[config.mk]
export PLATFORM = ihp-sg13g2
export DESIGN_NAME = deserializer
export DESIGN_NICKNAME = d
export VERILOG_FILES = /design/src/rtl/deserializer.sv
export SDC_FILE = /design/constraint.sdc
export NUM_CORES = 1
export LEC_CHECK = 0
export BUFFER_PORTS_ARGS = -buffer_cell sg13g2_buf_2
export CAP_MARGIN = 20
export CORE_UTILIZATION = 45
export DETAILED_ROUTE_END_ITERATION = 6
export PLACE_DENSITY = 0.65
export SYNTH_ARGS = -nofsm -noshare
export SYNTH_HDL_FRONTEND = slang
export SYNTH_SLANG_ARGS = --single-unit
[constraint.sdc]
create_clock -name clk_i -period 1.5 [get_ports clk_i]
set_input_delay 0.375 -clock clk_i [delete_from_list [all_inputs] [get_ports clk_i]]
set_output_delay 0.375 -clock clk_i [all_outputs]
set_load 0.02 [all_outputs]
[src/rtl/deserializer.sv]
// deserializer: reassembles MSB-first serial frames into 16-bit MSB-aligned words with a bit count.
module deserializer #(
  parameter int MIN_BITS = 3
) (
  input  logic        clk_i,
  input  logic        arst_n_i,
  input  logic        ser_data_i,
  input  logic        ser_data_val_i,
  output logic [15:0] deser_data_o,
  output logic [3:0]  deser_data_mod_o,
  output logic        deser_data_val_o,
  output logic        busy_o,
  output logic        drop_o
);
  logic [15:0] shreg_q, shreg_d, data_q, data_d, wr;
  logic [4:0]  cnt_q, cnt_d, len;
  logic [3:0]  mod_q, mod_d;
  logic        val_q, val_d, drop_q, drop_d;
  logic        end_a, end_b, done, ok;
  always_comb begin
    wr = (cnt_q == 5'd0) ? 16'd0 : shreg_q;
    wr[4'd15 - cnt_q[3:0]] = ser_data_i;
    end_a = (cnt_q != 5'd0) && !ser_data_val_i;
    end_b = ser_data_val_i && (cnt_q == 5'd15);
    done = end_a || end_b;
    len = end_b ? 5'd16 : cnt_q;
    ok = len >= 5'(MIN_BITS);
    shreg_d = ser_data_val_i ? wr : shreg_q;
    // the 16th bit closes the frame on the same edge, so the next valid bit starts fresh
    cnt_d = (end_b || !ser_data_val_i) ? 5'd0 : cnt_q + 5'd1;
    data_d = (done && ok) ? (end_b ? wr : shreg_q) : data_q;
    mod_d = (done && ok) ? len[3:0] : mod_q;
    val_d = done && ok;
    drop_d = done && !ok;
  end
  always_ff @(posedge clk_i or negedge arst_n_i) begin
    if (!arst_n_i) begin
      shreg_q <= '0;
      cnt_q <= '0;
      data_q <= '0;
      mod_q <= '0;
      val_q <= 1'b0;
      drop_q <= 1'b0;
    end else begin
      shreg_q <= shreg_d;
      cnt_q <= cnt_d;
      data_q <= data_d;
      mod_q <= mod_d;
      val_q <= val_d;
      drop_q <= drop_d;
    end
  end
  assign deser_data_o = data_q;
  assign deser_data_mod_o = mod_q;
  assign deser_data_val_o = val_q;
  assign drop_o = drop_q;
  assign busy_o = cnt_q != 5'd0;
endmodule

==> results.ini, run 1 <==
[detailed_routing]
dr_wl_metal4_um = 123
avgViaCountPerCell = 6.256
detail-route-antenna-nets = 0
wire_per_inst_um = 24.65
wl_um = 5496
detailed_routing_iterations_pass_1 = 4
dr.first_iter.drc_count = 78
post-route-drc-count = 0
wirelength_metal2_um = 2933
num_vias = 1395
route.metal3.wl_um = 2439

[worst_setup_path]
setup.worst_path.start = cnt_q[3]
worst_setup_path_start_kind = flop
path_cells = nor3_1, nand2_1, buf_2
max_stage_delay_ns = 0.27
slowest_stage = nor3_1
timing.critical_path.required_ns = 1.12
timing.critical_path.arrival_ns = 0.97
worst_path_dominant_cell_family = simple AND/OR/NAND/NOR gates
crit-reg2reg-launch = cnt_q[0]
cp_num_buf_inv = 1
critical_path.endpoint_type = output pin
cp_max_fo = 7
path_class = reg2out

[clock_tree]
cts.sinks = 43
postCtsSetupRepairBufs = 0
tritoncts_clock_tree = done
cts_repair_resize_count = 0
cts-buffers-inserted = 9
quantity_of_hold_fixing_buffers_added_after_cts = 0
clk_latency_worst_skew_pair_ns = 0.23
clk_transition_reported_paths_ns = 0.05
clock_tree.root_cell = buf_4
max-clock-path-buffers = 2
cts-htree-levels = 3

[placed_design]
gp_routability_congestion = 0.4731
place.port_buffers = 26
post-dp-hpwl_um = 4195
placed_cells = 209

[min_path]
worstHoldStart = shreg_q[15]
worst_hold_path_type = reg2reg

[synth]
synth_simple_gate_area_share_pct = 15.32
dominant_combinational_cell_family_by_area_after_synthesis = simple AND/OR/NAND/NOR gates
post_synth_mux_area_share_pct = 11.42
post_synthesis_sequential_area_ratio_pct = 60.28
synth_fp_nets = 174
synth_seq_cells = 43
synthesis.area_mm2 = 0.003495
synth-warning-count = 1
netlist-cell-type-count = 25
syn_avg_cell_area_um2 = 20.56
synth_flop_cell = dfrbpq_1
synth_compound_gate_area_share_pct = 7.373
synthesis.instances = 170
synth_xor_xnor_area_share_pct = 0.4154

[finish]
instances_no_fill = 223
layout_nets = 224
final_core_util_pct = 53.65
drive_above_1_share_pct = 18.39
areaGrowthSynthToFinish_pct = 12.15
antenna-diode-count = 0

[power_and_ir_drop]
power.total_w = 0.002445
vdd_drop_max_v = 0.003354
static_leakage_nw = 229.0
power-per-cell-area_mw_per_mm2 = 623.9

[timing]
clock.fmax_mhz = 742.5
grt_setup_unrepaired = false
drv_slew = 0
timing.final.crit_share_pct = 89.78
report.final.hold_viol_count = 0
worst_slew_pin_slew_ns = 0.2875
max_slew_headroom_pct = 88.53
number_of_max_fanout_violations_in_the_final_report = 0
fin_skew_ns = 0.002878
period_needed_ns = 1.347
fin_hold_ws_ns = 0.2908
sum_of_negative_setup_slack_ns = 0
report.final.setup_viol = 0

[die]
die_height_um = 123.1
die_width_um = 123.1
n_tap_cell = 0
io-pin-count = 27
floorplan.initialDensity_pct = 47.84
placementRows = 22
core_area_mm2 = 0.007305
dieArea_mm2 = 0.01516

[global_route]
grt_antenna_before_repair = 0
pin_count_of_the_biggest_net_entering_global_routing = 9
first_pass_grt_wire_length_um = 9021
number_of_global_route_vias_before_repair = 1436
globalRouteTotalUtil_pct = 5.301
grt.overflow.total = 0

[status]
run_status = finished clean

[flow_run]
max_cap_viol_count = 0

registers in the layout, indices dropped and copies added (netlist names):
name / flops
deser_data_val_o: 1
deser_data_mod_o: 4
drop_o: 1
deser_data_o: 16
cnt_q: 5
shreg_q: 16
cell usage in the layout, fill, tap and decap left out, drive strengths merged:
| master | count |
|---|---|
| nand2 | 7 |
| mux2 | 22 |
| a21oi | 7 |
| nor2 | 13 |
| nor2b | 5 |
| a21o | 2 |
| nand3 | 15 |
| dfrbpq | 43 |
| buf | 58 |
| inv | 12 |
| and2 | 4 |
| o21ai | 17 |
| a221oi | 1 |
| nand2b | 3 |
| nand3b | 2 |
| nor3 | 3 |
| xnor2 | 1 |
| and4 | 1 |
| nand4 | 4 |
| or2 | 3 |
report_power, final:
part | internal, W | switching (W)
clock | 0.000230 | 0.000256
sequential | 0.00168 | 0.0000324
combinational | 0.000108 | 0.000139
worst reg2reg max path: stages, from the launching register on:
cell	delay [ns]
dfrbpq_1	0.24
nand2_2	0.10
a21oi_1	0.07
o21ai_1	0.21
buf_1	0.25
mux2_1	0.22
path summary, 6_finish.rpt:
check | end | slack, ns | cells after the start
setup / recovery | busy_o | 0.15 | 3
hold / removal | shreg_q[15] | 0.29 | 2
setup reg to reg | deser_data_o[4] | 0.30 | 5
hold reg to reg | shreg_q[15] | 0.29 | 2
max in group asynchronous | deser_data_o[9] | 0.70 | 3
min in group asynchronous | shreg_q[0] | 0.38 | 1
synth_stat cells, types with 3 or more instances:
| master | number | area share, % |
|---|---|---|
| buf_4 | 5 | 2.1 |
| o21ai_1 | 17 | 4.4 |
| nor2b_1 | 5 | 1.3 |
| nand3_1 | 15 | 3.9 |
| nand4_1 | 4 | 1.2 |
| nand2b_1 | 3 | 0.78 |
| or2_1 | 3 | 0.78 |
| inv_1 | 6 | 0.93 |
| nor3_1 | 3 | 0.78 |
| dfrbpq_1 | 43 | 60 |
| mux2_1 | 22 | 11 |
| and2_1 | 4 | 1.0 |
| nand2_1 | 6 | 1.2 |
| buf_1 | 3 | 0.62 |
| nor2_1 | 12 | 2.5 |
| a21oi_1 | 7 | 1.8 |
per-stage QoR:
stage	worst slack (ns)	cell area (um^2)
2_1_floorplan	0.3526	3495
3_3_place_gp	0.2228	3761
3_5_place_dp	0.2134	3761
4_1_cts	0.1574	3919
5_1_grt	0.05590	3919
6_report	0.1532	3919
per-layer routing:
| metal | vias up | track usage (%) | share of wire, % |
|---|---|---|---|
| Metal5 | - | 0 | 0 |
| Metal4 | 0 | 0 | 2.2 |
| Metal3 | 33 | 8.591 | 44 |
| Metal2 | 636 | 13.17 | 53 |
| Metal1 | 726 | - | - |
area by class of cell:
type | count | area, um^2
Clock buffer | 9 | 130.6
Clock inverter | 5 | 27.22
Fill cell | 408 | 3386
Inverter | 7 | 39.92
Multi-Input combinational cell | 110 | 1207
Sequential cell | 43 | 2107
Timing Repair Buffer | 49 | 408.2
cells by family (layout without fill, tap and decap cells):
kind of cell | after synthesis | in the layout
mux | 22 | 22
xor+xnor | 1 | 1
flops | 43 | 43
compound gates | 27 | 27
simple gates | 60 | 60
buf+inv | 17 | 70
(Power assumes the default switching activity.)
==> run 2, diff against run 1 <==
- ABC_AREA: unset -> 1
- CTS_BUF_LIST: unset -> sg13g2_buf_4 sg13g2_buf_8
- PLACE_DENSITY: 0.65 -> 0.64
==> run 2 against run 1 <==
Against the previous run: sequential share of layout area shrank 0.95 points; synthesized cell count grew 27%; clock skew grew 0.0032 ns; utilization shrank 1.7 points; count of clock-buffer cells in the layout is the same; cell count grew 19%; critical path depth is the same; non-clock buffer count shrank 5; first-iteration DRC count is the same; via count grew 13%; register-to-register slack lost 0.05 ns; die area grew 0.85%; largest cell class unchanged.
==> results.ini, run 2 <==
[placed_design]
gp_routability_congestion = 0.4569  ; was 0.4731
post-dp-hpwl_um = 4595  ; was 4195 um
placed_cells = 252  ; was 209
place.port_buffers = 26  ; unchanged
dpl_cell_area_mm2 = 0.003832  ; was 0.003761 mm^2

[worst_setup_path]
slowest_stage = dfrbpq_1  ; was nor3_1
cp_num_buf_inv = 1  ; unchanged
critical_path.endpoint_type = output pin  ; unchanged
timing.critical_path.arrival_ns = 0.97  ; about the same
max_stage_delay_ns = 0.25  ; was 0.27 ns
timing.critical_path.required_ns = 1.12  ; about the same
r2r_cells = 7  ; was 5
path_class = reg2out  ; unchanged
worst_setup_path_start_kind = flop  ; unchanged
crit-reg2reg-launch = cnt_q[0]  ; unchanged
path_cells = nor3_2, nand2_1, buf_2  ; was nor3_1, nand2_1, buf_2
worst-path-stages = 3  ; unchanged
worst_path_dominant_cell_family = simple AND/OR/NAND/NOR gates  ; unchanged
reg2reg_slack_ns = 0.25  ; was 0.30 ns
cp_max_fo = 7  ; unchanged
reg2reg_to = deser_data_o[13]  ; was deser_data_o[4]

[finish]
drive_above_1_share_pct = 15.79  ; was 18.39%
layout_nets = 267  ; was 224
instances_no_fill = 266  ; was 223
finalInstanceArea_mm2 = 0.003990  ; was 0.003919 mm^2
areaGrowthSynthToFinish_pct = 12.83  ; was 12.15%
final_core_util_pct = 51.96  ; was 53.65%
layout.cells.most_common_list = nand2_1 (69), dfrbpq_1 (43), nand3_1 (39)  ; was dfrbpq_1 (43), buf_2 (29), mux2_1 (22)
layout_commonest_cell = nand2_1  ; was dfrbpq_1
antenna-diode-count = 0  ; unchanged

[timing]
number_of_max_fanout_violations_in_the_final_report = 0  ; unchanged
fin_skew_ns = 0.006093  ; was 0.002878 ns
period_needed_ns = 1.342  ; was 1.347 ns
drv_slew = 0  ; unchanged
sum_of_negative_setup_slack_ns = 0  ; unchanged
clock.fmax_mhz = 745.3  ; was 742.5 MHz
grt_setup_unrepaired = false  ; unchanged
max_slew_headroom_pct = 88.52  ; was 88.53%
timing.final.crit_share_pct = 89.44  ; was 89.78%
worst_slew_pin_slew_ns = 0.2879  ; was 0.2875 ns
report.final.hold_viol_count = 0  ; unchanged
report.final.setup_viol = 0  ; unchanged

[detailed_routing]
post-route-drc-count = 0  ; unchanged
detail-route-antenna-nets = 0  ; unchanged
num_vias = 1573  ; was 1395
wire_per_inst_um = 22.39  ; was 24.65 um
dr.first_iter.drc_count = 78  ; unchanged
detailed_routing_iterations_pass_1 = 4  ; unchanged
dr_wl_metal4_um = 151  ; was 123 um
avgViaCountPerCell = 5.914  ; was 6.256
wirelength_metal2_um = 3353  ; was 2933 um
wl_um = 5956  ; was 5496 um
route.metal3.wl_um = 2451  ; was 2439 um

[synth]
synth.top_cell.area_share_pct = 59.57  ; was 60.28%
synthesis.area_mm2 = 0.003536  ; was 0.003495 mm^2
synth_fp_nets = 220  ; was 174
synth-warning-count = 1  ; unchanged
post_synthesis_sequential_area_ratio_pct = 59.57  ; was 60.28%
synth_seq_cells = 43  ; unchanged
post_synth_main_area_contributors = dfrbpq_1 (60%), nand2_1 (14%), nand3_1 (10%), o21ai_1 (3.6%), nor2_1 (2.7%)  ; was dfrbpq_1 (60%), mux2_1 (11%), o21ai_1 (4.4%), nand3_1 (3.9%), nor2_1 (2.5%)
synth_flop_cell = dfrbpq_1  ; unchanged
ys_top_cells_by_count = nand2_1 (69), dfrbpq_1 (43), nand3_1 (39)  ; was dfrbpq_1 (43), mux2_1 (22), o21ai_1 (17)
syn_avg_cell_area_um2 = 16.37  ; was 20.56 um^2
synthesis.instances = 216  ; was 170
netlist-cell-type-count = 16  ; was 25
synth_most_common_cell = nand2_1  ; was dfrbpq_1
synth.largest_area_cell = dfrbpq_1  ; unchanged

[die]
io-pin-count = 27  ; unchanged
floorplan.initialDensity_pct = 46.05  ; was 47.84%
die_width_um = 123.6  ; was 123.1 um
dieArea_mm2 = 0.01529  ; was 0.01516 mm^2
n_tap_cell = 0  ; unchanged
core_area_mm2 = 0.007679  ; was 0.007305 mm^2
die_height_um = 123.6  ; was 123.1 um
placementRows = 23  ; was 22

[clock_tree]
cts.sinks = 43  ; unchanged
postCtsSetupRepairBufs = 0  ; unchanged
cts_repair_resize_count = 0  ; unchanged
cts-buffers-inserted = 9  ; unchanged
clk_latency_worst_skew_pair_ns = 0.23  ; about the same
tritoncts_clock_tree = done  ; unchanged
clock_tree.root_cell = buf_4  ; unchanged
max-clock-path-buffers = 2  ; unchanged
quantity_of_hold_fixing_buffers_added_after_cts = 0  ; unchanged
clk_transition_reported_paths_ns = 0.04  ; was 0.05 ns
cts-htree-levels = 3  ; unchanged

[global_route]
globalRouteTotalUtil_pct = 5.795  ; was 5.301%
number_of_global_route_vias_before_repair = 1643  ; was 1436
grt.overflow.total = 0  ; unchanged
first_pass_grt_wire_length_um = 9828  ; was 9021 um
grt_antenna_before_repair = 0  ; unchanged
pin_count_of_the_biggest_net_entering_global_routing = 9  ; unchanged

[min_path]
hold-path-endpoint = deser_data_o[4]  ; was shreg_q[15]
worst_hold_path_type = reg2reg  ; unchanged
hold-path-cell-count = 2  ; unchanged
worstHoldStart = deser_data_o[4]  ; was shreg_q[15]

[flow_run]
max_cap_viol_count = 0  ; unchanged

[power_and_ir_drop]
power-per-cell-area_mw_per_mm2 = 592.5  ; was 623.9 mW/mm^2
vdd_drop_max_v = 0.009457  ; was 0.003354 V
static_leakage_nw = 242.5  ; was 229.0 nW

[status]
run_status = finished clean  ; unchanged

## run 2: layout make-up
class,count,area [um^2]
Sequential cell,43,2107
Inverter,10,54.43
Clock inverter,5,27.22
Clock buffer,9,130.6
Timing Repair Buffer,44,384.7
Fill cell,462,3689
Multi-Input combinational cell,155,1286
## run 2: worst min-delay path: stages, from the launching register on
cell	delay, ns
dfrbpq_1	0.18
nand2_1	0.04
nand2_1	0.04
## run 2: kinds of logic (layout without fill, tap and decap cells)
group	count (synthesis)	after routing	synth area share [%]
buffers and inverters	18	68	4.053
flip-flops	43	43	59.57
AND/OR/NAND/NOR	140	140	32.48
AO/OA/AOI/OAI	15	15	3.898
## run 2: worst max-delay path by stage
stage / from / to
after floorplan: cnt_q[3] / deser_data_o[10]
after global placement: cnt_q[3] / deser_data_o[9]
after detailed placement: cnt_q[2] / deser_data_o[13]
after CTS: cnt_q[3] / busy_o
after global routing: cnt_q[3] / busy_o
final: cnt_q[3] / busy_o
## run 2: metal layers
layer	part of all wire [%]	GRT usage, %
Metal4	2.5	0
Metal2	56	15.68
Metal5	0	0
Metal3	41	8.463
## run 2: power by group
part	internal [W]	switching [W]
Combinational	0.0000701	0.000142
Clock	0.000230	0.000248
Sequential	0.00165	0.0000258
Total	0.00195	0.000416
## run 2: stage by stage
stage                     power, W  hold WS [ns]  setup WS (ns)
after floorplan           0.001815        0.2662         0.4617
after global placement    0.001906        0.2755         0.2787
after detailed placement  0.001911        0.2774         0.2447
after CTS                 0.002391        0.2904         0.1348
after global routing      0.002461        0.3047        0.05934
final                     0.002364        0.2887         0.1583
==> run 3, diff against run 2 <==
- REMOVE_ABC_BUFFERS: unset -> 1
==> run 3 against run 2 <==
Against the previous run: routed wire length is 1.3% lower; setup slack lost 0.016 ns; combinational power barely moved; via count increased by 1.7%; first-iteration DRC count up 41%; clock skew shrank 0.0010 ns; cell count grew 1.5%; sequential power about the same; count of clock-buffer cells in the layout did not move; fmax down 1.2%.
==> results.ini, run 3 (synthesis gave the netlist of run 2 again) <==
[min_path]
worstHoldStart = deser_data_o[1]  ; was deser_data_o[4]
hold-path-endpoint = deser_data_o[1]  ; was deser_data_o[4]
hold-path-cell-count = 2  ; unchanged
worst_hold_path_type = reg2reg  ; unchanged

[finish]
drive_above_1_share_pct = 15.19  ; was 15.79%
final.fill_count = 469  ; was 462
finalInstanceArea_mm2 = 0.004008  ; was 0.003990 mm^2
antenna-diode-count = 0  ; unchanged
layout.cells.most_common_list = nand2_1 (69), dfrbpq_1 (43), nand3_1 (39)  ; unchanged
layout_commonest_cell = nand2_1  ; unchanged
areaGrowthSynthToFinish_pct = 13.34  ; was 12.83%
layout_nets = 271  ; was 267

[die]
placementRows = 23  ; unchanged
io-pin-count = 27  ; unchanged
core_area_mm2 = 0.007679  ; unchanged
die_height_um = 123.6  ; unchanged
die_width_um = 123.6  ; unchanged
dieArea_mm2 = 0.01529  ; unchanged
n_tap_cell = 0  ; unchanged
floorplan.initialDensity_pct = 46.05  ; unchanged

[timing]
report.final.hold_viol_count = 0  ; unchanged
worst_slew_pin_slew_ns = 0.2962  ; was 0.2879 ns
max_slew_headroom_pct = 88.19  ; was 88.52%
fin_skew_ns = 0.005089  ; was 0.006093 ns
timing.final.crit_share_pct = 90.48  ; was 89.44%
drv_slew = 0  ; unchanged
clock.fmax_mhz = 736.8  ; was 745.3 MHz
number_of_max_fanout_violations_in_the_final_report = 0  ; unchanged
sum_of_negative_setup_slack_ns = 0  ; unchanged
period_needed_ns = 1.357  ; was 1.342 ns
report.final.setup_viol = 0  ; unchanged
grt_setup_unrepaired = false  ; unchanged

[status]
run_status = finished clean  ; unchanged

[placed_design]
gp_routability_congestion = 0.4583  ; was 0.4569
place.port_buffers = 26  ; unchanged
post-dp-hpwl_um = 4549  ; was 4595 um
dpl_cell_area_mm2 = 0.003850  ; was 0.003832 mm^2

[clock_tree]
cts_repair_resize_count = 0  ; unchanged
clk_latency_worst_skew_pair_ns = 0.23  ; about the same
cts-buffers-inserted = 9  ; unchanged
cts.sinks = 43  ; unchanged
clock_tree.root_cell = buf_4  ; unchanged
quantity_of_hold_fixing_buffers_added_after_cts = 0  ; unchanged
clk_transition_reported_paths_ns = 0.05  ; was 0.04 ns
postCtsSetupRepairBufs = 0  ; unchanged
tritoncts_clock_tree = done  ; unchanged
cts-htree-levels = 3  ; unchanged
max-clock-path-buffers = 2  ; unchanged

[worst_setup_path]
path_class = reg2out  ; unchanged
timing.critical_path.arrival_ns = 0.98  ; was 0.97 ns
setup.worst_path.start = cnt_q[2]  ; was cnt_q[3]
reg2reg_slack_ns = 0.20  ; was 0.25 ns
r2r_cells = 6  ; was 7
worst_setup_path_start_kind = flop  ; unchanged
cp_max_fo = 7  ; unchanged
crit-reg2reg-launch = cnt_q[2]  ; was cnt_q[0]
reg2reg_to = deser_data_mod_o[3]  ; was deser_data_o[13]
timing.critical_path.required_ns = 1.12  ; about the same
critical_path.endpoint_type = output pin  ; unchanged

[global_route]
grt_antenna_before_repair = 0  ; unchanged
globalRouteTotalUtil_pct = 5.782  ; was 5.795%
first_pass_grt_wire_length_um = 9820  ; was 9828 um
grt.overflow.total = 0  ; unchanged
pin_count_of_the_biggest_net_entering_global_routing = 9  ; unchanged
number_of_global_route_vias_before_repair = 1654  ; was 1643

[detailed_routing]
num_vias = 1599  ; was 1573
wirelength_metal2_um = 3117  ; was 3353 um
route.metal3.wl_um = 2599  ; was 2451 um
dr_wl_metal4_um = 152  ; was 151 um
post-route-drc-count = 0  ; unchanged
detail-route-antenna-nets = 0  ; unchanged
dr.first_iter.drc_count = 110  ; was 78
detailed_routing_iterations_pass_1 = 4  ; unchanged
wire_per_inst_um = 21.77  ; was 22.39 um
wl_um = 5877  ; was 5956 um
avgViaCountPerCell = 5.922  ; was 5.914

[power_and_ir_drop]
static_leakage_nw = 240.1  ; was 242.5 nW
power-per-cell-area_mw_per_mm2 = 590.9  ; was 592.5 mW/mm^2
vdd_drop_max_v = 0.004128  ; was 0.009457 V

[flow_run]
max_cap_viol_count = 0  ; unchanged

run 3: cell count changes in the layout (fill, tap and decap cells not counted), sizes merged:
cell,delta
buf,+4
run 3: how the worst max path moves through the flow:
stage	endpoint	slack (ns)	depth (start not counted)
floorplan	deser_data_mod_o[0]	0.13	5
global placement	shreg_q[13]	0.18	7
detailed placement	shreg_q[13]	0.18	7
CTS	busy_o	0.14	3
global route	busy_o	0.06	3
finish	busy_o	0.14	3
run 3: critical path, stage by stage, from the launching register on:
cell and delay, ns:
dfrbpq_1 0.25, nor3_2 0.24, nand2_1 0.13, buf_2 0.13
run 3: metrics by stage:
step	power [W]	worst slack, ns	util (%)	instances	hold slack [ns]
floorplan	0.001799	0.1308	-	208	0.2658
global placement	0.001905	0.1794	50.14	256	0.2745
detailed placement	0.001909	0.1814	50.14	256	0.2773
CTS	0.002392	0.1414	52.20	270	0.2913
global route	0.002465	0.06487	52.20	270	0.2906
finish	0.002368	0.1427	52.20	270	0.2866
run 3: metal layers:
layer	global-route usage, %	share of wire (%)
Metal5	0	0.14
Metal4	0	2.6
Metal3	8.600	44
Metal2	15.44	53
run 3: cell type report:
cell class | instances | area (um^2) | area share, %
flip-flops and latches | 43 | 2107 | 52.56
repair buffers | 48 | 402.8 | 10.05
inverters | 10 | 54.43 | 1.358
multi-input cells | 155 | 1286 | 32.10
clock buffers | 9 | 130.6 | 3.259
clock inverters | 5 | 27.22 | 0.6790
run 3: report_power, final:
part	switching (W)	internal, W
logic	0.000141	0.0000705
clock network	0.000254	0.000230
registers	0.0000251	0.00165
total	0.000420	0.00195
